This design was run with modified .lib files in place of the original ASAP7 PDK's. Gate delays, capacitances and power were changed (see the excerpt below), so these are not the results of the original ASAP7. The PDK's .lef, .gds and wire RC files are unchanged.

[config.mk]
export PLATFORM = asap7
export DESIGN_NAME = seq_sm_multiplier
export DESIGN_NICKNAME = d
export VERILOG_FILES = /design/src/rtl/seq_sm_multiplier.sv
export SDC_FILE = /design/constraint.sdc
export NUM_CORES = 1
export LEC_CHECK = 0
export ABC_AREA = 1
export BC_NLDM_LIB_FILES = /design/modified/asap7sc7p5t_AO_RVT_FF_nldm_211120.lib /design/modified/asap7sc7p5t_INVBUF_RVT_FF_nldm_220122.lib /design/modified/asap7sc7p5t_OA_RVT_FF_nldm_211120.lib /design/modified/asap7sc7p5t_SIMPLE_RVT_FF_nldm_211120.lib /design/modified/asap7sc7p5t_SEQ_RVT_FF_nldm_220123.lib
export BUFFER_PORTS_ARGS = -buffer_cell BUFx3_ASAP7_75t_R
export CORE_MARGIN = 1.5
export CORE_UTILIZATION = 45
export CORNER = BC
export CTS_BUF_LIST = BUFx8_ASAP7_75t_R
export DETAILED_ROUTE_END_ITERATION = 12
export HOLD_SLACK_MARGIN = 2.0
export MAX_ROUTING_LAYER = M5
export PLACE_DENSITY_LB_ADDON = 0.15
export SLEW_MARGIN = 0
export SYNTH_ARGS = -nofsm -noshare
export SYNTH_HDL_FRONTEND = slang
export SYNTH_SLANG_ARGS = --single-unit
[constraint.sdc]
# times in ps, capacitances in fF
create_clock -name clk -period 225 [get_ports clk]
set_input_delay 33.75 -clock clk [delete_from_list [all_inputs] [get_ports clk]]
set_output_delay 33.75 -clock clk [all_outputs]
set_load 5 [all_outputs]
[src/rtl/seq_sm_multiplier.sv]
// seq_sm_multiplier: sequential shift-add multiplier with start/done handshake.
// A runtime mode selects sign-magnitude (bit W-1 is the sign) or plain unsigned
// W-bit operands. The product is registered and held until the next accepted start.
// Optional build macro MULT_EARLY_EXIT_EN: when defined, an operation finishes as
// soon as the remaining multiplier bits are all zero. When it is undefined, every
// operation takes exactly N iterations.
module seq_sm_multiplier #(
    parameter int unsigned W = 6
) (
    input  logic             clk,
    input  logic             reset,
    input  logic             start,
    input  logic             sm_en,
    input  logic [W-1:0]     a,
    input  logic [W-1:0]     b,
    output logic             busy,
    output logic             done,
    output logic [2*W-1:0]   product
);

    localparam int unsigned PW = 2 * W;
    localparam int unsigned CW = $clog2(W + 1);

    typedef enum logic {
        IDLE = 1'b0,
        RUN  = 1'b1
    } state_t;

    state_t          state, state_d;
    logic [PW-1:0]   acc, acc_d;
    logic [PW-1:0]   mcand, mcand_d;
    logic [W-1:0]    mplier, mplier_d;
    logic [CW-1:0]   cnt, cnt_d;
    logic            sign, sign_d;
    logic            sm, sm_d;
    logic            busy_d, done_d;
    logic [PW-1:0]   product_d;

    // Datapath helpers for one shift-add iteration
    logic [PW-1:0]   partial;
    logic [PW-1:0]   sum;
    logic [W-1:0]    mplier_sh;
    logic [PW-3:0]   mag;
    logic            last;

    // Iteration arithmetic: conditional add of the shifted multiplicand
    always_comb begin
        partial   = mplier[0] ? mcand : '0;
        sum       = acc + partial;
        mplier_sh = mplier >> 1;
        mag       = sum[PW-3:0];
`ifdef MULT_EARLY_EXIT_EN
        last      = (cnt == CW'(1)) || (mplier_sh == '0);
`else
        last      = (cnt == CW'(1));
`endif
    end

    // State and datapath registers
    always_ff @(posedge clk or negedge reset) begin
        if (!reset) begin
            state   <= IDLE;
            acc     <= '0;
            mcand   <= '0;
            mplier  <= '0;
            cnt     <= '0;
            sign    <= 1'b0;
            sm      <= 1'b0;
            busy    <= 1'b0;
            done    <= 1'b0;
            product <= '0;
        end else begin
            state   <= state_d;
            acc     <= acc_d;
            mcand   <= mcand_d;
            mplier  <= mplier_d;
            cnt     <= cnt_d;
            sign    <= sign_d;
            sm      <= sm_d;
            busy    <= busy_d;
            done    <= done_d;
            product <= product_d;
        end
    end

    // Next-state and next-output logic
    always_comb begin
        state_d   = state;
        acc_d     = acc;
        mcand_d   = mcand;
        mplier_d  = mplier;
        cnt_d     = cnt;
        sign_d    = sign;
        sm_d      = sm;
        busy_d    = busy;
        done_d    = 1'b0;
        product_d = product;

        case (state)
            IDLE: begin
                if (start) begin
                    state_d = RUN;
                    busy_d  = 1'b1;
                    acc_d   = '0;
                    sm_d    = sm_en;
                    if (sm_en) begin
                        mcand_d  = PW'(a[W-2:0]);
                        mplier_d = W'(b[W-2:0]);
                        sign_d   = a[W-1] ^ b[W-1];
                        cnt_d    = CW'(W - 1);
                    end else begin
                        mcand_d  = PW'(a);
                        mplier_d = b;
                        sign_d   = 1'b0;
                        cnt_d    = CW'(W);
                    end
                end
            end
            RUN: begin
                acc_d    = sum;
                mcand_d  = mcand << 1;
                mplier_d = mplier_sh;
                cnt_d    = cnt - CW'(1);
                if (last) begin
                    state_d = IDLE;
                    busy_d  = 1'b0;
                    done_d  = 1'b1;
                    if (sm) begin
                        // Zero magnitude never carries a sign
                        product_d = {sign & (|mag), 1'b0, mag};
                    end else begin
                        product_d = sum;
                    end
                end
            end
            default: begin
                state_d = IDLE;
                busy_d  = 1'b0;
            end
        endcase
    end

endmodule

[asap7_excerpts/config.mk]
# Excerpt of asap7/config.mk
# The design's config.mk overrides what is set with ?=.
export DONT_USE_CELLS          = *x1p*_ASAP7* *xp*_ASAP7*
export DONT_USE_CELLS          += SDF* ICG*
export IO_PLACER_H             ?= M4
export IO_PLACER_V             ?= M5
export MIN_ROUTING_LAYER       ?= M2
export MIN_CLK_ROUTING_LAYER   ?= M4
export MAX_ROUTING_LAYER       ?= M7
[asap7_excerpts/tech.lef]
# Excerpt of asap7/lef/asap7_tech_1x_201209.lef
LAYER M1
  TYPE ROUTING ;
  DIRECTION VERTICAL ;
  PITCH 0.036 ;
  WIDTH 0.018 ;
END M1
LAYER M2
  TYPE ROUTING ;
  DIRECTION HORIZONTAL ;
  WIDTH 0.018 ;
  PITCH 0.045 0.036 ;
END M2
LAYER M3
  TYPE ROUTING ;
  DIRECTION VERTICAL ;
  PITCH 0.036 ;
  WIDTH 0.018 ;
END M3
LAYER M4
  TYPE ROUTING ;
  DIRECTION HORIZONTAL ;
  PITCH 0.048 ;
  WIDTH 0.024 ;
END M4
LAYER M5
  TYPE ROUTING ;
  DIRECTION VERTICAL ;
  PITCH 0.048 ;
  WIDTH 0.024 ;
END M5
LAYER M6
  TYPE ROUTING ;
  DIRECTION HORIZONTAL ;
  PITCH 0.064 ;
  WIDTH 0.032 ;
END M6
LAYER M7
  TYPE ROUTING ;
  DIRECTION VERTICAL ;
  PITCH 0.064 ;
  WIDTH 0.032 ;
  TYPE ROUTING ;
  DIRECTION VERTICAL ;
END M7
# Excerpt of asap7/lef/asap7sc7p5t_28_R_1x_220121a.lef
SITE asap7sc7p5t
  CLASS CORE ;
  SIZE 0.054 BY 0.270 ;
END asap7sc7p5t
[asap7_excerpts/setRC.tcl]
# Excerpt of asap7/setRC.tcl
# kohm/um and fF/um, for estimates until the routed wires are extracted.
set_layer_rc -layer M2 -resistance 4.62311E-02 -capacitance 1.84542E-01
set_layer_rc -layer M3 -resistance 3.63251E-02 -capacitance 1.53955E-01
set_layer_rc -layer M4 -resistance 2.03083E-02 -capacitance 1.89434E-01
set_layer_rc -layer M5 -resistance 1.93005E-02 -capacitance 1.71593E-01
set_layer_rc -layer M6 -resistance 1.18619E-02 -capacitance 1.76146E-01
set_layer_rc -layer M7 -resistance 1.25311E-02 -capacitance 1.47030E-01
set_wire_rc -signal -resistance 3.23151E-02 -capacitance 1.73323E-01
set_wire_rc -clock -resistance 5.13971E-02 -capacitance 1.44549E-01
[asap7_excerpts/modified/cells.lib]
/* Modified .lib (not the original ASAP7 values) */
/* An excerpt, not the whole library; the values are the modified ones that the flow read. Cells:
   for some kinds of gate, the type with the most instances after synthesis of run 1. Some cells of
   the worst setup path after layout of run 1 are included. Some of that path's arcs have their
   delay table, with only the index points near the path's slews and loads. Of an arc's conditions,
   only those that set its delay on the path are kept. The other tables are samples, cut to their
   first index points. All files have the units and conditions of the first. Everything else is left
   out. */
/* /design/modified/asap7sc7p5t_AO_RVT_FF_nldm_211120.lib (modified) */
library (asap7sc7p5t_AO_RVT_FF_nldm_211120) {
  delay_model : table_lookup;
  capacitive_load_unit (1,ff);
  leakage_power_unit : "1pW";
  time_unit : "1ps";
  voltage_unit : "1V";
  nom_voltage : 0.77;
  lu_table_template (delay_template_7x7_x1) {
    variable_1 : input_net_transition;
    variable_2 : total_output_net_capacitance;
  }
  power_lut_template (power_template_7x7_x1) {
    variable_1 : input_transition_time;
    variable_2 : total_output_net_capacitance;
  }
  cell (AO22x1_ASAP7_75t_R) {
    area : 0.13122;
    leakage_power () {
      value : 97.0348;
    }
    pin (Y) {
      direction : output;
      function : "(A1 * A2) + (B1 * B2)";
      max_capacitance : 46.08;
      internal_power () {
        related_pin : "B2";
        when : "(!A1 * !A2 * B1)";
        rise_power (power_template_7x7_x1) {
          index_1 ("5, 10");
          index_2 ("0.72, 1.44");
          values ( \
            "0.145317, 0.151259", \
            "0.140386, 0.145982" \
          );
        }
      }
    }
    pin (A1) {
      direction : input;
      capacitance : 0.361155;
      rise_capacitance : 0.361155;
      fall_capacitance : 0.360952;
    }
    pin (A2) {
      direction : input;
      capacitance : 0.392451;
      rise_capacitance : 0.387633;
      fall_capacitance : 0.392451;
    }
    pin (B1) {
      direction : input;
      capacitance : 0.382353;
      rise_capacitance : 0.382353;
      fall_capacitance : 0.377836;
    }
    pin (B2) {
      direction : input;
      capacitance : 0.405532;
      rise_capacitance : 0.405532;
      fall_capacitance : 0.40503;
    }
  }
  cell (AOI21x1_ASAP7_75t_R) {
    area : 0.11664;
    pin (Y) {
      direction : output;
      function : "(!A1 * !B) + (!A2 * !B)";
      max_capacitance : 23.04;
      timing () {
        related_pin : "A2";
        timing_sense : negative_unate;
        timing_type : combinational;
        cell_fall (delay_template_7x7_x1) {
          index_1 ("10, 20, 40");
          index_2 ("1.44, 2.88");
          values ( \
            "6.98029, 9.3913", \
            "8.23846, 10.9125", \
            "10.0706, 13.1797" \
          );
        }
      }
    }
    pin (A1) {
      direction : input;
      capacitance : 1.07862;
      rise_capacitance : 1.06425;
      fall_capacitance : 1.07862;
    }
    pin (A2) {
      direction : input;
      capacitance : 0.9481;
      rise_capacitance : 0.947291;
      fall_capacitance : 0.9481;
    }
    pin (B) {
      direction : input;
      capacitance : 1.08021;
      rise_capacitance : 1.08021;
      fall_capacitance : 1.07804;
    }
  }
}
/* /design/modified/asap7sc7p5t_INVBUF_RVT_FF_nldm_220122.lib (modified) */
library (asap7sc7p5t_INVBUF_RVT_FF_nldm_211120) {
  lu_table_template (delay_template_7x7_x1) {
    variable_1 : input_net_transition;
    variable_2 : total_output_net_capacitance;
  }
  power_lut_template (power_template_7x7_x1) {
    variable_1 : input_transition_time;
    variable_2 : total_output_net_capacitance;
  }
  cell (BUFx2_ASAP7_75t_R) {
    area : 0.0729;
    leakage_power () {
      value : 146.994;
    }
    pin (Y) {
      direction : output;
      function : "A";
      max_capacitance : 92.16;
    }
    pin (A) {
      direction : input;
      capacitance : 0.41547;
      rise_capacitance : 0.41547;
      fall_capacitance : 0.415228;
    }
  }
  cell (BUFx3_ASAP7_75t_R) {
    area : 0.08748;
    pin (Y) {
      direction : output;
      function : "A";
      max_capacitance : 92.16;
      timing () {
        related_pin : "A";
        timing_sense : positive_unate;
        timing_type : combinational;
        cell_rise (delay_template_7x7_x1) {
          index_1 ("20, 40, 80");
          index_2 ("5.76, 11.52");
          values ( \
            "14.8879, 18.7307", \
            "17.5642, 21.4743", \
            "21.0743, 24.9994" \
          );
        }
      }
    }
    pin (A) {
      direction : input;
      capacitance : 0.499329;
      rise_capacitance : 0.499224;
      fall_capacitance : 0.499329;
    }
  }
  cell (INVx1_ASAP7_75t_R) {
    area : 0.04374;
    leakage_power () {
      value : 66.8632;
    }
    pin (Y) {
      direction : output;
      function : "!A";
      max_capacitance : 46.08;
      timing () {
        related_pin : "A";
        timing_sense : negative_unate;
        timing_type : combinational;
        cell_fall (delay_template_7x7_x1) {
          index_1 ("5, 10, 20");
          index_2 ("0.72, 1.44");
          values ( \
            "2.34678, 3.1894", \
            "2.95521, 3.96835", \
            "3.7207, 5.0801" \
          );
        }
      }
      internal_power () {
        related_pin : "A";
        rise_power (power_template_7x7_x1) {
          index_1 ("5, 10");
          index_2 ("0.72, 1.44, 2.88");
          values ( \
            "0.24666, 0.254037, 0.26009", \
            "0.237491, 0.241931, 0.246425" \
          );
        }
      }
    }
    pin (A) {
      direction : input;
      capacitance : 0.526461;
      rise_capacitance : 0.526432;
      fall_capacitance : 0.526461;
    }
  }
}
/* /design/modified/asap7sc7p5t_OA_RVT_FF_nldm_211120.lib (modified) */
library (asap7sc7p5t_OA_RVT_FF_nldm_211120) {
  lu_table_template (delay_template_7x7_x1) {
    variable_1 : input_net_transition;
    variable_2 : total_output_net_capacitance;
  }
  cell (OAI21x1_ASAP7_75t_R) {
    area : 0.11664;
    leakage_power () {
      value : 214.285;
    }
    pin (Y) {
      direction : output;
      function : "(!A1 * !A2) + (!B)";
      max_capacitance : 46.08;
      timing () {
        related_pin : "A1";
        timing_sense : negative_unate;
        timing_type : combinational;
        cell_fall (delay_template_7x7_x1) {
          index_1 ("10, 20");
          index_2 ("0.72, 1.44");
          values ( \
            "4.03615, 5.08605", \
            "4.6901, 5.88328" \
          );
        }
      }
    }
    pin (A1) {
      direction : input;
      capacitance : 1.21443;
      rise_capacitance : 1.21443;
      fall_capacitance : 1.20042;
    }
    pin (A2) {
      direction : input;
      capacitance : 1.05734;
      rise_capacitance : 1.05606;
      fall_capacitance : 1.05734;
    }
    pin (B) {
      direction : input;
      capacitance : 1.35131;
      rise_capacitance : 1.3507;
      fall_capacitance : 1.35131;
    }
  }
}
/* /design/modified/asap7sc7p5t_SIMPLE_RVT_FF_nldm_211120.lib (modified) */
library (asap7sc7p5t_SIMPLE_RVT_FF_nldm_250407) {
  lu_table_template (delay_template_7x7) {
    variable_1 : input_net_transition;
    variable_2 : total_output_net_capacitance;
  }
  cell (AND2x2_ASAP7_75t_R) {
    area : 0.08748;
    cell_leakage_power : 173.64;
    leakage_power () {
      value : 173.64;
    }
    pin (Y) {
      direction : output;
      function : "(A * B)";
      max_capacitance : 92.16;
      timing () {
        related_pin : "A";
        timing_sense : positive_unate;
        timing_type : combinational;
        cell_rise (delay_template_7x7) {
          index_1 ("5, 10");
          index_2 ("1.44, 2.88");
          values ( \
            "10.5551, 12.3624", \
            "11.2596, 13.0652" \
          );
        }
      }
    }
    pin (A) {
      direction : input;
      capacitance : 0.429801;
      rise_capacitance : 0.429801;
      fall_capacitance : 0.421219;
    }
    pin (B) {
      direction : input;
      capacitance : 0.438528;
      rise_capacitance : 0.437866;
      fall_capacitance : 0.438528;
    }
  }
  cell (FAx1_ASAP7_75t_R) {
    area : 0.20412;
    cell_leakage_power : 190.513;
    leakage_power () {
      value : 190.513;
    }
    pin (CON) {
      direction : output;
      function : "(!A * !B) + (!A * !CI) + (!B * !CI)";
      max_capacitance : 46.08;
    }
    pin (SN) {
      direction : output;
      function : "(A * B * !CI) + (A * !B * CI) + (!A * B * CI) + (!A * !B * !CI)";
      max_capacitance : 46.08;
      timing () {
        related_pin : "CI";
        timing_sense : positive_unate;
        timing_type : combinational;
        when : "(!A * B)";
        cell_fall (delay_template_7x7) {
          index_1 ("5, 10");
          index_2 ("1.44, 2.88");
          values ( \
            "19.4616, 29.3711", \
            "20.2528, 30.1965" \
          );
        }
      }
    }
    pin (A) {
      direction : input;
      capacitance : 1.53246;
      rise_capacitance : 1.53246;
      fall_capacitance : 1.53105;
    }
    pin (B) {
      direction : input;
      capacitance : 1.68148;
      rise_capacitance : 1.67903;
      fall_capacitance : 1.68148;
    }
    pin (CI) {
      direction : input;
      capacitance : 1.23847;
      rise_capacitance : 1.23678;
      fall_capacitance : 1.23847;
    }
  }
  cell (NAND2x1_ASAP7_75t_R) {
    area : 0.08748;
    cell_leakage_power : 105.153;
    leakage_power () {
      value : 105.153;
    }
    pin (Y) {
      direction : output;
      function : "(!A) + (!B)";
      max_capacitance : 46.08;
    }
    pin (A) {
      direction : input;
      capacitance : 0.733706;
      rise_capacitance : 0.733706;
      fall_capacitance : 0.710811;
    }
    pin (B) {
      direction : input;
      capacitance : 0.734774;
      rise_capacitance : 0.733679;
      fall_capacitance : 0.734774;
    }
  }
  cell (NAND3x2_ASAP7_75t_R) {
    area : 0.2916;
    pin (Y) {
      direction : output;
      function : "(!A) + (!B) + (!C)";
      max_capacitance : 92.16;
      timing () {
        related_pin : "B";
        timing_sense : negative_unate;
        timing_type : combinational;
        cell_rise (delay_template_7x7) {
          index_1 ("5, 10");
          index_2 ("1.44, 2.88, 5.76");
          values ( \
            "6.91459, 8.44092, 11.3731", \
            "8.04745, 9.57694, 12.5472" \
          );
        }
      }
    }
    pin (A) {
      direction : input;
      capacitance : 1.96595;
      rise_capacitance : 1.95905;
      fall_capacitance : 1.96595;
    }
    pin (B) {
      direction : input;
      capacitance : 1.91824;
      rise_capacitance : 1.91824;
      fall_capacitance : 1.8572;
    }
    pin (C) {
      direction : input;
      capacitance : 1.77976;
      rise_capacitance : 1.77976;
      fall_capacitance : 1.71362;
    }
  }
  cell (NOR2x1_ASAP7_75t_R) {
    area : 0.08748;
    cell_leakage_power : 73.8554;
    leakage_power () {
      value : 73.8554;
    }
    pin (Y) {
      direction : output;
      function : "(!A * !B)";
      max_capacitance : 46.08;
      timing () {
        related_pin : "B";
        timing_sense : negative_unate;
        timing_type : combinational;
        cell_rise (delay_template_7x7) {
          index_1 ("5, 10, 20");
          index_2 ("0.72, 1.44");
          values ( \
            "5.19654, 6.90378", \
            "6.39515, 8.20419", \
            "7.93331, 10.3552" \
          );
        }
      }
    }
    pin (A) {
      direction : input;
      capacitance : 1.08944;
      rise_capacitance : 1.05275;
      fall_capacitance : 1.08944;
    }
    pin (B) {
      direction : input;
      capacitance : 1.10419;
      rise_capacitance : 1.10419;
      fall_capacitance : 1.10223;
    }
  }
  cell (OR3x1_ASAP7_75t_R) {
    area : 0.08748;
    cell_leakage_power : 163.815;
    leakage_power () {
      value : 163.815;
    }
    pin (Y) {
      direction : output;
      function : "(A) + (B) + (C)";
      max_capacitance : 46.08;
      timing () {
        related_pin : "A";
        timing_sense : positive_unate;
        timing_type : combinational;
        cell_rise (delay_template_7x7) {
          index_1 ("5, 10");
          index_2 ("0.72, 1.44, 2.88");
          values ( \
            "7.589, 9.17024, 12.134", \
            "8.65807, 10.2413, 13.2108" \
          );
        }
      }
    }
    pin (A) {
      direction : input;
      capacitance : 0.601399;
      rise_capacitance : 0.601399;
      fall_capacitance : 0.60027;
    }
    pin (B) {
      direction : input;
      capacitance : 0.564132;
      rise_capacitance : 0.553343;
      fall_capacitance : 0.564132;
    }
    pin (C) {
      direction : input;
      capacitance : 0.594567;
      rise_capacitance : 0.58251;
      fall_capacitance : 0.594567;
    }
  }
  cell (TIEHIx1_ASAP7_75t_R) {
    area : 0.04374;
    cell_leakage_power : 1.05511;
    leakage_power () {
      value : 1.05511;
    }
    pin (H) {
      direction : output;
      function : "1";
    }
  }
  cell (XOR2x2_ASAP7_75t_R) {
    area : 0.16038;
    cell_leakage_power : 315.44;
    leakage_power () {
      value : 315.44;
    }
    pin (Y) {
      direction : output;
      function : "(A * !B) + (!A * B)";
      max_capacitance : 92.16;
      timing () {
        related_pin : "A";
        timing_sense : non_unate;
        timing_type : combinational;
        cell_rise (delay_template_7x7) {
          index_1 ("5, 10, 20");
          index_2 ("1.44, 2.88, 5.76");
          values ( \
            "16.1949, 18.0074, 21.0928", \
            "17.2236, 19.039, 22.1238", \
            "19.0127, 20.8297, 23.9164" \
          );
        }
      }
    }
    pin (A) {
      direction : input;
      capacitance : 0.806619;
      rise_capacitance : 0.744162;
      fall_capacitance : 0.806619;
    }
    pin (B) {
      direction : input;
      capacitance : 0.876209;
      rise_capacitance : 0.876209;
      fall_capacitance : 0.870912;
    }
  }
}
/* /design/modified/asap7sc7p5t_SEQ_RVT_FF_nldm_220123.lib (modified) */
library (asap7sc7p5t_SEQ_RVT_FF_nldm_220123) {
  lu_table_template (delay_template_7x7) {
    variable_1 : input_net_transition;
    variable_2 : total_output_net_capacitance;
  }
  power_lut_template (passive_power_template_7x1) {
    variable_1 : input_transition_time;
  }
  cell (DFFASRHQNx1_ASAP7_75t_R) {
    area : 0.37908;
    leakage_power () {
      value : 402.316;
    }
    pin (QN) {
      direction : output;
      function : "IQN";
      max_capacitance : 46.08;
      timing () {
        related_pin : "CLK";
        timing_sense : non_unate;
        timing_type : rising_edge;
        cell_rise (delay_template_7x7) {
          index_1 ("5, 10, 20");
          index_2 ("2.88, 5.76");
          values ( \
            "31.9507, 38.6285", \
            "33.005, 39.6815", \
            "34.8734, 41.5519" \
          );
        }
      }
    }
    pin (CLK) {
      direction : input;
      capacitance : 0.337112;
      rise_capacitance : 0.337112;
      fall_capacitance : 0.336982;
      internal_power () {
        when : "(!D * !RESETN * !SETN * !QN)";
        rise_power (passive_power_template_7x1) {
          index_1 ("5, 10");
          values ( \
            "0.58872, 0.580202" \
          );
        }
      }
    }
    pin (D) {
      direction : input;
      capacitance : 0.417697;
      rise_capacitance : 0.417697;
      fall_capacitance : 0.415742;
    }
    pin (RESETN) {
      direction : input;
      capacitance : 0.537949;
      rise_capacitance : 0.537949;
      fall_capacitance : 0.536203;
    }
    pin (SETN) {
      direction : input;
      capacitance : 0.780188;
      rise_capacitance : 0.778614;
      fall_capacitance : 0.780188;
    }
    ff (IQN,IQNN) {
      clear : "!SETN";
      clocked_on : "CLK";
      next_state : "!D";
      preset : "!RESETN";
    }
  }
}
Results with the modified .lib:
After elaboration in Yosys (flattened, before gate mapping)
Index checks and enable logic that the tools add are counted.
{"block": "op_classes", "n_eq_ne": 3, "reduce_logical": 4, "n_bitwise": 3, "addsub": 2, "n_mux": 22}
{"cell": "12-bit 2-to-1 mux", "n": 4}
{"cell": "12-bit one-hot mux with 2 select lines", "n": 2}
{"cell": "6-bit 2-to-1 mux", "n": 3}
{"cell": "12-bit adder", "n": 1}
{"cell": "6-bit one-hot mux with 2 select lines", "n": 1}
{"cell": "10-bit OR reduction", "n": 1}
{"cell": "1-bit 2-to-1 mux", "n": 7}
{"cell": "3-bit one-hot mux with 2 select lines", "n": 1}
{"cell": "2-bit AND reduction", "n": 3}
{"cell": "1-bit one-hot mux with 2 select lines", "n": 2}
{"cell": "3-bit by 1-bit == test with 1-bit output (second input constant)", "n": 1}
{"cell": "3-bit 2-to-1 mux", "n": 1}
{"cell": "3-bit by 1-bit subtractor with 3-bit output (second input constant)", "n": 1}
{"cell": "2-bit 2-to-1 mux", "n": 1}
{"cell": "2-bit by 1-bit inequality test with 1-bit output (second input constant)", "n": 1}
{"cell": "2-bit inequality test (second input constant)", "n": 1}
{"cell": "1-bit AND", "n": 1}
{"cell": "1-bit inverter", "n": 1}
{"cell": "1-bit bitwise XOR", "n": 1}
{"block": "word_totals", "out_inout_bits": 14, "in_bits": 16, "ff_bits": 50, "wordCells": 44}

Logic depth before layout (Yosys ltp)
Gate-level depths: netlist of run 1.
{"block": "depth", "ltp_word": 5, "depth_mapped": 20, "ltp_nobuf": 19}

Worst setup path after synthesis of run 1
No wires, ideal clock.
{"block": "synth_path", "kind": "register -> register", "from": "register mplier[0]", "to": "register product[11]", "path_buffers": 2, "setup_time_ps": 10.2, "arrival_ps": 196.8, "stages_incl_launch_ff": 20, "path_slack_ps": 18.0, "required_ps": 214.8, "path_cell_list": "DFFASRHQNx1 BUFx12f INVx6 BUFx12f NAND2x2 XOR2x1 NAND2x2 NOR2x2 NAND2x2 AOI21x1 NOR2x1 INVx1 FAx1 NAND3x1 NOR2x1 NAND3x1 NOR2x1 NAND2x1 OAI21x1 NAND3x2"}
{"block": "synth_via", "elab_chain_len": 5}
{"element": "start: declaration", "line": "32", "rtl": "logic [W-1:0] mplier, mplier_d;"}
{"element": "start signal: assignment", "line": "76", "rtl": "mplier <= mplier_d;"}
{"element": "12-bit 2-to-1 mux *", "line": "48", "rtl": "partial = mplier[0] ? mcand : '0;"}
{"element": "12-bit adder *", "line": "49", "rtl": "sum = acc + partial;"}
{"element": "10-bit OR reduction", "line": "130", "rtl": "product_d = {sign & (|mag), 1'b0, mag};"}
{"element": "1-bit AND", "line": "130"}
{"element": "12-bit 2-to-1 mux *", "line": "128", "rtl": "if (sm) begin"}
{"element": "end signal: assignment", "line": "82", "rtl": "product <= product_d;"}
{"element": "end: declaration", "line": "18", "rtl": "output logic [2*W-1:0] product"}
Every way passes the cells marked *; elsewhere a longest branch is shown, timed or not.
A chain may end at the register's enable or synchronous reset.

Worst setup path in the final report of run 1
Ends and elaborated chain as after synthesis.

Cells and area after synthesis of run 1, for the excerpt's cell types
{"cell": "INVx1", "n": 83, "area_um2": 3.630}
{"cell": "DFFASRHQNx1", "n": 50, "area_um2": 18.954}
{"cell": "NAND2x1", "n": 32, "area_um2": 2.799}
{"cell": "AO22x1", "n": 22, "area_um2": 2.887}
{"cell": "OAI21x1", "n": 20, "area_um2": 2.333}
{"cell": "NOR2x1", "n": 10, "area_um2": 0.875}
{"cell": "BUFx2", "n": 9, "area_um2": 0.656}
{"cell": "XOR2x2", "n": 6, "area_um2": 0.962}
{"cell": "AOI21x1", "n": 4, "area_um2": 0.467}
{"cell": "AND2x2", "n": 4, "area_um2": 0.350}
{"cell": "OR3x1", "n": 4, "area_um2": 0.350}
{"cell": "NAND3x2", "n": 2, "area_um2": 0.583}
{"cell": "FAx1", "n": 2, "area_um2": 0.408}
{"cell": "BUFx3", "n": 1, "area_um2": 0.087}
{"cell": "TIEHIx1", "n": 1, "area_um2": 0.044}
{"cell": "other types (17)", "n": 72, "area_um2": 9.040}
{"cell": "total", "n": 322, "area_um2": 44.425}

Worst setup path after layout of run 1, arc by arc
With extracted wires. A load is pins plus wire; the timer also models wire resistance, so a delay can differ from the table's value at that load.
{"block": "layout_path_start", "kind": "register -> register", "launch_clock_arrival_ps": 25.1}
{"cell": "DFFASRHQNx1", "pins": "CLK->QN", "edge_in_out": "rise->rise", "input_wire_delay_ps": 0.0, "in_slew_ps": 8.5, "fanout": 2, "load_cap_fF": 3.55, "cell_delay_ps": 34.1}
{"cell": "BUFx3", "pins": "A->Y", "edge_in_out": "rise->rise", "input_wire_delay_ps": 0.2, "in_slew_ps": 22.1, "fanout": 7, "load_cap_fF": 7.44, "cell_delay_ps": 16.0}
{"cell": "OAI21x1", "pins": "A1->Y", "edge_in_out": "rise->fall", "input_wire_delay_ps": 0.5, "in_slew_ps": 13.8, "fanout": 2, "load_cap_fF": 1.36, "cell_delay_ps": 5.2}
{"cell": "NAND2x1", "pins": "A->Y", "edge_in_out": "fall->rise", "input_wire_delay_ps": 0.1, "in_slew_ps": 8.6, "fanout": 3, "load_cap_fF": 2.82, "cell_delay_ps": 10.6}
{"cell": "INVx1", "pins": "A->Y", "edge_in_out": "rise->fall", "input_wire_delay_ps": 0.2, "in_slew_ps": 16.2, "fanout": 1, "load_cap_fF": 0.91, "cell_delay_ps": 3.7}
{"cell": "NAND2x1", "pins": "B->Y", "edge_in_out": "fall->rise", "input_wire_delay_ps": 0.1, "in_slew_ps": 4.4, "fanout": 3, "load_cap_fF": 4.27, "cell_delay_ps": 11.3}
{"cell": "NOR2x2", "pins": "B->Y", "edge_in_out": "rise->fall", "input_wire_delay_ps": 0.5, "in_slew_ps": 22.8, "fanout": 1, "load_cap_fF": 1.56, "cell_delay_ps": 8.2}
{"cell": "NAND2x2", "pins": "B->Y", "edge_in_out": "fall->rise", "input_wire_delay_ps": 0.1, "in_slew_ps": 8.8, "fanout": 3, "load_cap_fF": 3.01, "cell_delay_ps": 7.1}
{"cell": "AOI21x1", "pins": "A2->Y", "edge_in_out": "rise->fall", "input_wire_delay_ps": 0.1, "in_slew_ps": 10.6, "fanout": 2, "load_cap_fF": 2.29, "cell_delay_ps": 8.4}
{"cell": "NOR2x1", "pins": "B->Y", "edge_in_out": "fall->rise", "input_wire_delay_ps": 0.2, "in_slew_ps": 12.6, "fanout": 1, "load_cap_fF": 0.58, "cell_delay_ps": 6.4}
{"cell": "INVx1", "pins": "A->Y", "edge_in_out": "rise->fall", "input_wire_delay_ps": 0.0, "in_slew_ps": 7.6, "fanout": 1, "load_cap_fF": 1.29, "cell_delay_ps": 3.4}
{"cell": "FAx1", "pins": "CI->SN", "edge_in_out": "fall->fall", "input_wire_delay_ps": 0.1, "in_slew_ps": 4.3, "fanout": 2, "load_cap_fF": 1.62, "cell_delay_ps": 20.5}
{"cell": "NAND3x1", "pins": "B->Y", "edge_in_out": "fall->rise", "input_wire_delay_ps": 0.1, "in_slew_ps": 19.9, "fanout": 1, "load_cap_fF": 1.25, "cell_delay_ps": 11.3}
{"cell": "NOR2x1", "pins": "B->Y", "edge_in_out": "rise->fall", "input_wire_delay_ps": 0.1, "in_slew_ps": 12.6, "fanout": 1, "load_cap_fF": 1.06, "cell_delay_ps": 7.4}
{"cell": "NAND3x1", "pins": "C->Y", "edge_in_out": "fall->rise", "input_wire_delay_ps": 0.1, "in_slew_ps": 8.9, "fanout": 1, "load_cap_fF": 1.26, "cell_delay_ps": 10.0}
{"cell": "NOR2x1", "pins": "B->Y", "edge_in_out": "rise->fall", "input_wire_delay_ps": 0.1, "in_slew_ps": 12.6, "fanout": 1, "load_cap_fF": 0.77, "cell_delay_ps": 6.7}
{"cell": "NAND2x1", "pins": "A->Y", "edge_in_out": "fall->rise", "input_wire_delay_ps": 0.0, "in_slew_ps": 8.6, "fanout": 1, "load_cap_fF": 1.10, "cell_delay_ps": 7.3}
{"cell": "OAI21x1", "pins": "A2->Y", "edge_in_out": "rise->fall", "input_wire_delay_ps": 0.1, "in_slew_ps": 8.7, "fanout": 1, "load_cap_fF": 1.95, "cell_delay_ps": 5.8}
{"cell": "NAND3x2", "pins": "B->Y", "edge_in_out": "fall->rise", "input_wire_delay_ps": 0.2, "in_slew_ps": 8.3, "fanout": 1, "load_cap_fF": 0.54, "cell_delay_ps": 6.7}
{"block": "layout_path_end", "arrival_ps": 217.9, "required_ps": 241.4, "path_slack_ps": 23.4}

Results with the modified .lib:
==> results of run 1 <==
-- per-stage QoR --
stage / hold WS (ps) / util / std cells / instance area, µm²
finish: 14.2 / 0.536 / 472 / 51.5
global route: 17.8 / 0.536 / 472 / 51.5
CTS: 18.0 / 0.536 / 472 / 51.5
detailed placement: 24.1 / 0.524 / 464 / 50.3
global placement: 24.0 / 0.524 / 464 / 50.3
floorplan: 22.1 / - / 371 / 46.6
-- routing by layer --
metal / up-vias / part of all wire
M1: 1105 / -
M3: 92 / 0.51
M7: - / 0
M4: 25 / 0.056
M5: 0 / 0.038
M6: 0 / 0
M2: 1609 / 0.39
-- cells by family (layout without fill, tap and decap cells) --
family	after synthesis	count (layout)	synth area share
flip-flops	50	50	0.427
AND/OR/NAND/NOR	73	73	0.179
AO/OA/AOI/OAI	86	86	0.223
buffers and inverters	97	126	0.114
other	1	50	0.000985
XOR/XNOR	12	12	0.0440
adder cells (fa/ha/maj)	3	3	0.0121
-- path summary, 6_finish.rpt --
path	to	slack, ps	depth (start not counted)
min reg2reg	acc[9]	24	1
min in group clk	mcand[0]	18	2
min	product[7]	14	1
max	product[11]	23	18
max in group asynchronous	mcand[3]	188	1
max reg2reg	product[11]	23	18
-- cell type report --
class,count,area [µm²],share of cell area
Multi-Input combinational cell,174,20.4,0.395
Sequential cell,50,19.0,0.368
Inverter,85,3.81,0.0739
Timing Repair Buffer,33,2.89,0.0561
Tie cell,50,2.19,0.0425
Tap cell,72,2.10,0.0408
Clock buffer,6,1.05,0.0204
Clock inverter,2,0.146,0.00283
-- cells in the final DEF, fill, tap and decap left out, types with 9 or more instances in the layout --
cell type | netlist | layout
INVx1 | 83 | 83
DFFASRHQNx1 | 50 | 50
TIEHIx1 | 1 | 50
BUFx3 | 1 | 33
NAND2x1 | 32 | 32
AO22x1 | 22 | 22
OAI21x1 | 20 | 20
AO21x1 | 20 | 20
NAND3x1 | 11 | 11
NOR2x1 | 10 | 10
OA21x2 | 9 | 9
-- where the power goes --
part / leakage (nW) / switching [mW] / internal [mW]
Combinational: 30.6 / 0.493 / 0.585
Clock: 1.74 / 0.0843 / 0.171
Sequential: 11.5 / 0.0930 / 0.892
-- worst max-delay path, delay by kind of cell (launching register included) --
family                     cells  cell delay (ps)
adders and majority gates      1               20
buffers and inverters          3               23
and+or+nand+nor               11               93
DFF                            1               34
AOI/OAI and AO/OA              3               19
-- state kept, by name, summed over array words and instances, names as in the netlist --
name	cells
product	12
acc	12
busy	1
sign	1
mplier	6
cnt	3
done	1
mcand	12
sm	1
state	1
==> results.ini, run 1 <==
[outcome]
outcome=complete, no violations

[detailed_routing]
drt_wl_total_um=765
final_antenna_net_count=0
wl_m4_um=43
m3WireLength_um=392
drtIter0Drc=55
wl_per_cell_um=1.62
via_count=2831
m2Wirelength_um=300
drc_errors=0
dr.pass1.iters=2
viasPerCell=6.00

[final_layout]
drive_gt1_frac=0.200
n_fill_cell=542
synthToLayoutAreaGrowth_pct=15.9
finalNetCount=417
n_antenna_cell=0

[place]
dp_slack_ps=24.8
dp_hpwl_um=593
io_buffers=29
gp_congestion=0.576

[setup_path]
arrival_ps=218
worstSetupEndpointType=flop
slowest_delay_ps=34
crit_path_start_kind=flop
worstPathMaxFanout=7
slowest_stage=DFFASRHQNx1
path_cells=BUFx3, OAI21x1, NAND2x1, INVx1, NAND2x1, NOR2x2, NAND2x2, AOI21x1, NOR2x1, INVx1, FAx1, NAND3x1, NOR2x1, NAND3x1, NOR2x1, NAND2x1, OAI21x1, NAND3x2
worstPathRequired_ps=241
critical_path_class=reg -> reg
crit-reg2reg-launch=mplier[0]
crit_start=mplier[0]

[pwr]
powerDensity_nw_per_um2=45000
p_leak_nw=43.8
ir_drop_uv=10700
p_total_mw=2.32

[timing]
hold_violations=0
fmax_mhz=4960
tns_ps=0
min_period_ps=202
worstMarginPinSlew_ps=80.2
fin_skew_ps=1.29
slew_headroom=0.749
fin_ws_ps=23.4
period_share=0.896
setup_viol=0
drv_slew=0
rsz0062_at_grt=false

[global_route]
first_global_vias=2760
grt_usage=0.0774
grt_util_m2=0.134
grt_max_degree=51
m3_usage=0.122
grt-ovfl-total=0
use_m4=0.0146
grt.busiest_layer=M2
grt_pass1_wl_um=1300

[min_path]
min_path_type=in -> async

[yosys]
synth_common_cells=INVx1, DFFASRHQNx1, NAND2x1, AO22x1
synth_area_leaders=DFFASRHQNx1, INVx1, AO22x1, NAND2x1, OAI21x1
synth.most_common_cell=INVx1
yosysSeqAreaShare=0.427
synth_top_area_share=0.427
synth_top_area_cell=DFFASRHQNx1
avgSynthCellArea_um2=0.138
ys_types=32
ys_ff_latch=50
netlist_area_um2=44.4
yosys_warnings=1
synth_cells=322
async_reset_ff_frac=1.00
synth_ff_type=DFFASRHQNx1

[clock_network]
clk_path_buf_depth=2
htreeDepth=2
cts_setup_buffers=0
cts.sinks=50
cts_buffers=5
hold_buffers=0
cts-root-buf=BUFx8
cts_tree=built
clk_pin_slew_worst_paths_ps=9
insertion_delay_ps=26
cts_resized=0

[floorplan]
die-area_um2=167
initial_core_util=0.463
rows=36
die_w_um=12.9
io_pins=30
core_area_um2=96.1
die_y_um=12.9

[job]
max_cap_viol_count=0

Note: power is estimated with default switching activity, not from simulation.
==> run 2: changes to the inputs <==
Settings changed: BUFFER_PORTS_ARGS -buffer_cell BUFx3_ASAP7_75t_R to -buffer_cell BUFx2_ASAP7_75t_R, GPL_TIMING_DRIVEN set to 0.
Results with the modified .lib:
==> run 2 against run 1 <==
Effect of this change: count of clock-buffer cells in the layout fell by 1; utilization up 0.56 points; final area grew 1.0%; die area stayed put; sequential share of layout area fell by 0.38 points; clock power fell by 9.0%; critical path type unchanged.
==> results.ini, run 2 (synthesis results as in run 1) <==
[floorplan]
io_pins=30
core_area_um2=96.1
initial_core_util=0.463
rows=36
die_w_um=12.9
die_y_um=12.9
die-area_um2=167

[timing]
fmax_mhz=4790
drv_slew=0
min_period_ps=209
period_share=0.928
rsz0062_at_grt=false
fin_ws_ps=16.2
worstMarginPinSlew_ps=90.3
fin_skew_ps=2.17
slew_headroom=0.718
setup_viol=0
hold_violations=0
tns_ps=0

[global_route]
grt_max_degree=51
grt_pass1_wl_um=1330
grt-ovfl-total=0
grt_usage=0.0796
first_global_vias=2881

[setup_path]
worstPathMaxFanout=10
arrival_ps=225
worstPathRequired_ps=241
worstSetupEndpointType=flop
crit_start=mplier[0]
crit-reg2reg-launch=mplier[0]
critical_path_class=reg -> reg
crit_path_start_kind=flop
r2r_cells=20
r2r_slack_ps=16

[detailed_routing]
drc_errors=0
dr.pass1.iters=2
wl_per_cell_um=1.66
via_count=2866
drtIter0Drc=58
drt_wl_total_um=798
final_antenna_net_count=0
viasPerCell=5.95

[job]
max_cap_viol_count=0

[clock_network]
clk_pin_slew_worst_paths_ps=10
cts_setup_buffers=2
insertion_delay_ps=26
hold_buffers=0
cts-root-buf=BUFx8
cts_tree=built
htreeDepth=2
cts_buffers=5
clk_path_buf_depth=2
cts.sinks=50
cts_resized=0

[pwr]
p_total_mw=2.34
powerDensity_nw_per_um2=45000
ir_drop_uv=11200
p_leak_nw=44.4

[final_layout]
n_antenna_cell=0
synthToLayoutAreaGrowth_pct=17.1
drive_gt1_frac=0.217
stdcell_area_um2=52.0
final_common_cell=INVx1
final_cell_mix=INVx1, DFFASRHQNx1, TIEHIx1
reg_top3=acc: 12 flops, mcand: 12 flops, product: 12 flops
finalNetCount=427

[place]
dp_slack_ps=-1.87
io_buffers=29
placed_area_um2=50.8
dp_hpwl_um=616
gp_congestion=0.581

[min_path]
min_path_type=in -> reg
whs_path_depth=2
min_from=a[0]

[outcome]
outcome=complete, no violations

[run 2: changes by cell type in the layout (fill, tap and decap cells not counted)]
cell     previous run  this run
INVx1              83        84
BUFx8               6         5
BUFx12f             0         2
BUFx3              33         3
BUFx2               0        38
[run 2: path summary, 6_finish.rpt]
kind | endpoint
setup / recovery | product[11]
hold / removal | mcand[0]
setup reg to reg | product[11]
hold reg to reg | acc[9]
max in group asynchronous | mcand[3]
min in group asynchronous | product[7]
[run 2: layer usage]
metal / vias up / track usage / wire length (µm)
M2: 1616 / 0.136 / 318
M7: - / - / 0
M4: 24 / 0.0136 / 42
M6: 0 / - / 0
M3: 100 / 0.129 / 410
M1: 1126 / - / -
M5: 0 / 0.0177 / 27
[run 2: where the power goes]
group	switching, mW	internal [mW]
sequential	0.0806	0.891
clock	0.0868	0.146
combinational	0.518	0.616
[run 2: layout make-up]
cell class	instances	area [µm²]
fill	561	44.0
multi-input combinational	174	20.4
sequential	50	19.0
inverter	85	3.81
timing repair buffer	31	2.29
tie	50	2.19
tap	72	2.10
buffer	12	1.27
clock buffer	5	0.875
clock inverter	3	0.190
[run 2: metrics by stage]
| step | hold WS [ps] | util | instances |
|---|---|---|---|
| floorplan | 22.1 | - | 371 |
| global placement | 24.3 | 0.529 | 472 |
| detailed placement | 24.2 | 0.529 | 472 |
| CTS | 18.4 | 0.542 | 482 |
| global route | 18.5 | 0.542 | 482 |
| finish | 18.1 | 0.542 | 482 |
[run 2: critical path: stages (launching register included)]
cell         delay [ps]
DFFASRHQNx1          30
BUFx12f              11
INVx6                 3
BUFx12f               9
NAND2x2               7
XOR2x1               16
NAND2x2               8
NOR2x2                7
NAND2x2               6
AOI21x1              10
NOR2x1                7
INVx1                 4
FAx1                 14
BUFx3                10
NAND3x1               8
NOR2x1                7
NAND3x1              10
NOR2x1                7
NAND2x1               7
OAI21x1               6
NAND3x2               7
==> run 3: changes to the inputs <==
Settings changed: ABC_AREA 1 to not set.
Results with the modified .lib:
==> run 3 against run 2 <==
Effect of this change: fmax fell by 4.6%; final area grew 8.9%; flip-flop and latch count did not move; register-to-register slack worse by 10 ps; clock skew up 0.20 ps; final cell count up 6.8%; power up 42%; count of clock-buffer cells in the layout unchanged; critical path type unchanged; largest cell class unchanged; largest power group unchanged.
==> results.ini, run 3 <==
[outcome]
outcome=complete, no violations

[yosys]
synth_ff_type=DFFASRHQNx1
synth_cells=350
ys_types=38
yosysSeqAreaShare=0.391
synth_area_leaders=DFFASRHQNx1, OA211x2, AO21x1, BUFx2, XNOR2x2
synth.most_common_cell=DFFASRHQNx1
async_reset_ff_frac=1.00
netlist_area_um2=48.5
synth_top_area_cell=DFFASRHQNx1
avgSynthCellArea_um2=0.139
yosys_warnings=1
synth_common_cells=DFFASRHQNx1, INVx1, BUFx2, AO21x1
ys_ff_latch=50
synth_top_area_share=0.391

[global_route]
grt-ovfl-total=0
grt_max_degree=51
first_global_vias=3213
grt_pass1_wl_um=1590
grt_usage=0.0886

[final_layout]
n_antenna_cell=0
finalNetCount=456
reg_top3=acc: 12 flops, mcand: 12 flops, product: 12 flops
drive_gt1_frac=0.371
synthToLayoutAreaGrowth_pct=16.7
final_util=0.532
n_fill_cell=626
final_cell_mix=BUFx2, DFFASRHQNx1, TIEHIx1
final_common_cell=BUFx2

[clock_network]
cts.sinks=50
cts_buffers=5
hold_buffers=0
clk_pin_slew_worst_paths_ps=11
clk_path_buf_depth=2
insertion_delay_ps=27
htreeDepth=2
cts-root-buf=BUFx8
cts_tree=built

[detailed_routing]
viasPerCell=6.77
dr.pass1.iters=4
drtIter0Drc=96
final_antenna_net_count=0
drc_errors=0
m3WireLength_um=500
drt_wl_total_um=979
wl_m4_um=62
wl_per_cell_um=1.90
m2Wirelength_um=393
via_count=3489

[job]
max_cap_viol_count=0

[floorplan]
die-area_um2=179
core_area_um2=106
rows=38
die_w_um=13.4
io_pins=30
initial_core_util=0.456
die_y_um=13.4

[timing]
period_share=0.973
setup_viol=0
rsz0062_at_grt=false
tns_ps=0
timing.hold.ws_ps=18.6
worstMarginPinSlew_ps=106
hold_violations=0
slew_headroom=0.668
fin_skew_ps=2.38
fmax_mhz=4570
drv_slew=0
min_period_ps=219
fin_ws_ps=5.98

[setup_path]
worstPathMaxFanout=7
critical_path_class=reg -> reg
worstSetupEndpointType=flop
path_buf_inv=2
arrival_ps=242
slowest_delay_ps=26
path_cells=BUFx2, NOR2x1, XNOR2x2, OR3x1, OR4x1, AND3x1, NOR2x1, FAx1, INVx1, OR4x1, OR3x1, AO211x2, OA31x2, OA31x2
slowest_stage=DFFASRHQNx1
worstPathRequired_ps=248
crit_path_start_kind=flop
critical-path-top-delay-family=simple AND/OR/NAND/NOR gates

[pwr]
p_leak_nw=55.2
p_switching_mw=0.956
powerDensity_nw_per_um2=58400
p_total_mw=3.31
internal_power_mw=2.35
seq_power_share=0.328
swShare=0.289
clock_power_share=0.073
ir_drop_uv=19400
pwr-share-comb=0.600

[place]
dp_slack_ps=-18.5
dp_hpwl_um=729
io_buffers=28
gp_congestion=0.561

[min_path]
min_path_type=in -> reg

run 3: cell count changes after synthesis, moves of 10 or more:
| cell | delta |
|---|---|
| AOI21x1 | +12 |
| AO22x1 | -22 |
| OA211x2 | +20 |
| OAI21x1 | -11 |
| AND2x2 | +10 |
| BUFx2 | +21 |
| OR3x1 | +16 |
| NAND3x1 | -10 |
| AND3x1 | +15 |
| NAND2x1 | -14 |
| INVx1 | -49 |
run 3: repair_timing:
item / CTS / global route
setup endpoints to repair: 3 / 1
hold endpoints to repair: 0 / 0
gates resized for setup: 3 / 4
gates cloned: 0 / 0
pin swaps: 1 / 1
setup buffers: 3 / 2
run 3: layout make-up:
class                   count  area (µm²)  area share
well taps                  76        2.22      0.0391
repair buffers             33        2.60      0.0458
inverters                  34        1.49      0.0263
plain buffers              31        2.46      0.0435
clock buffers               5       0.875      0.0154
flip-flops and latches     50        19.0       0.335
multi-input cells         233        25.6       0.453
clock inverters             3       0.219     0.00386
tie cells                  50        2.19      0.0386
run 3: stage by stage:
stage / cell area [µm²] / std cells
final: 56.6 / 515
after global routing: 56.6 / 515
after CTS: 56.4 / 514
after detailed placement: 54.9 / 503
after global placement: 54.9 / 503
after floorplan: 50.7 / 399
run 3: path summary, 6_finish.rpt:
kind	from	to	slack, ps	depth (start not counted)
setup reg to reg	mcand[6]	product[11]	6	14
hold reg to reg	busy	busy	25	1
hold / removal	sm_en	sm	19	2
max in group asynchronous	reset	acc[3]	177	1
setup / recovery	mcand[6]	product[11]	6	14
min in group asynchronous	reset	product[6]	22	1
run 3: power groups by stage:
| stage | Combinational [mW] | Sequential (mW) | Clock (mW) |
|---|---|---|---|
| final | 1.98 | 1.08 | 0.240 |
| after global routing | 2.06 | 1.10 | 0.254 |
| after CTS | 1.97 | 1.09 | 0.242 |
| after detailed placement | 1.93 | 1.10 | 0 |
| after global placement | 1.92 | 1.09 | 0 |
| after floorplan | 1.72 | 1.08 | 0 |
run 3: logic make-up after synthesis:
group / after synthesis / synth area share
AOI/OAI and AO/OA: 105 / 0.257
adders and majority gates: 3 / 0.0111
other: 1 / 0.000901
and+or+nand+nor: 108 / 0.203
DFF: 50 / 0.391
xor gates and xnor gates: 17 / 0.0565
buffers and inverters: 66 / 0.0805
run 3: worst reg2reg max path: stages (launching register included):
cell and delay (ps):
DFFASRHQNx1 26, BUFx2 15, NOR2x1 8, XNOR2x2 20
OR3x1 18, OR4x1 23, AND3x1 10, NOR2x1 8
FAx1 14, INVx1 5, OR4x1 18, OR3x1 16
AO211x2 14, OA31x2 10, OA31x2 10
run 3: per-layer routing:
layer	vias up	track usage	part of all wire
M6	0	-	0
M4	27	0.0128	0.063
M1	1312	-	-
M5	0	0.0143	0.023
M3	159	0.142	0.51
M7	-	-	0
M2	1991	0.161	0.40
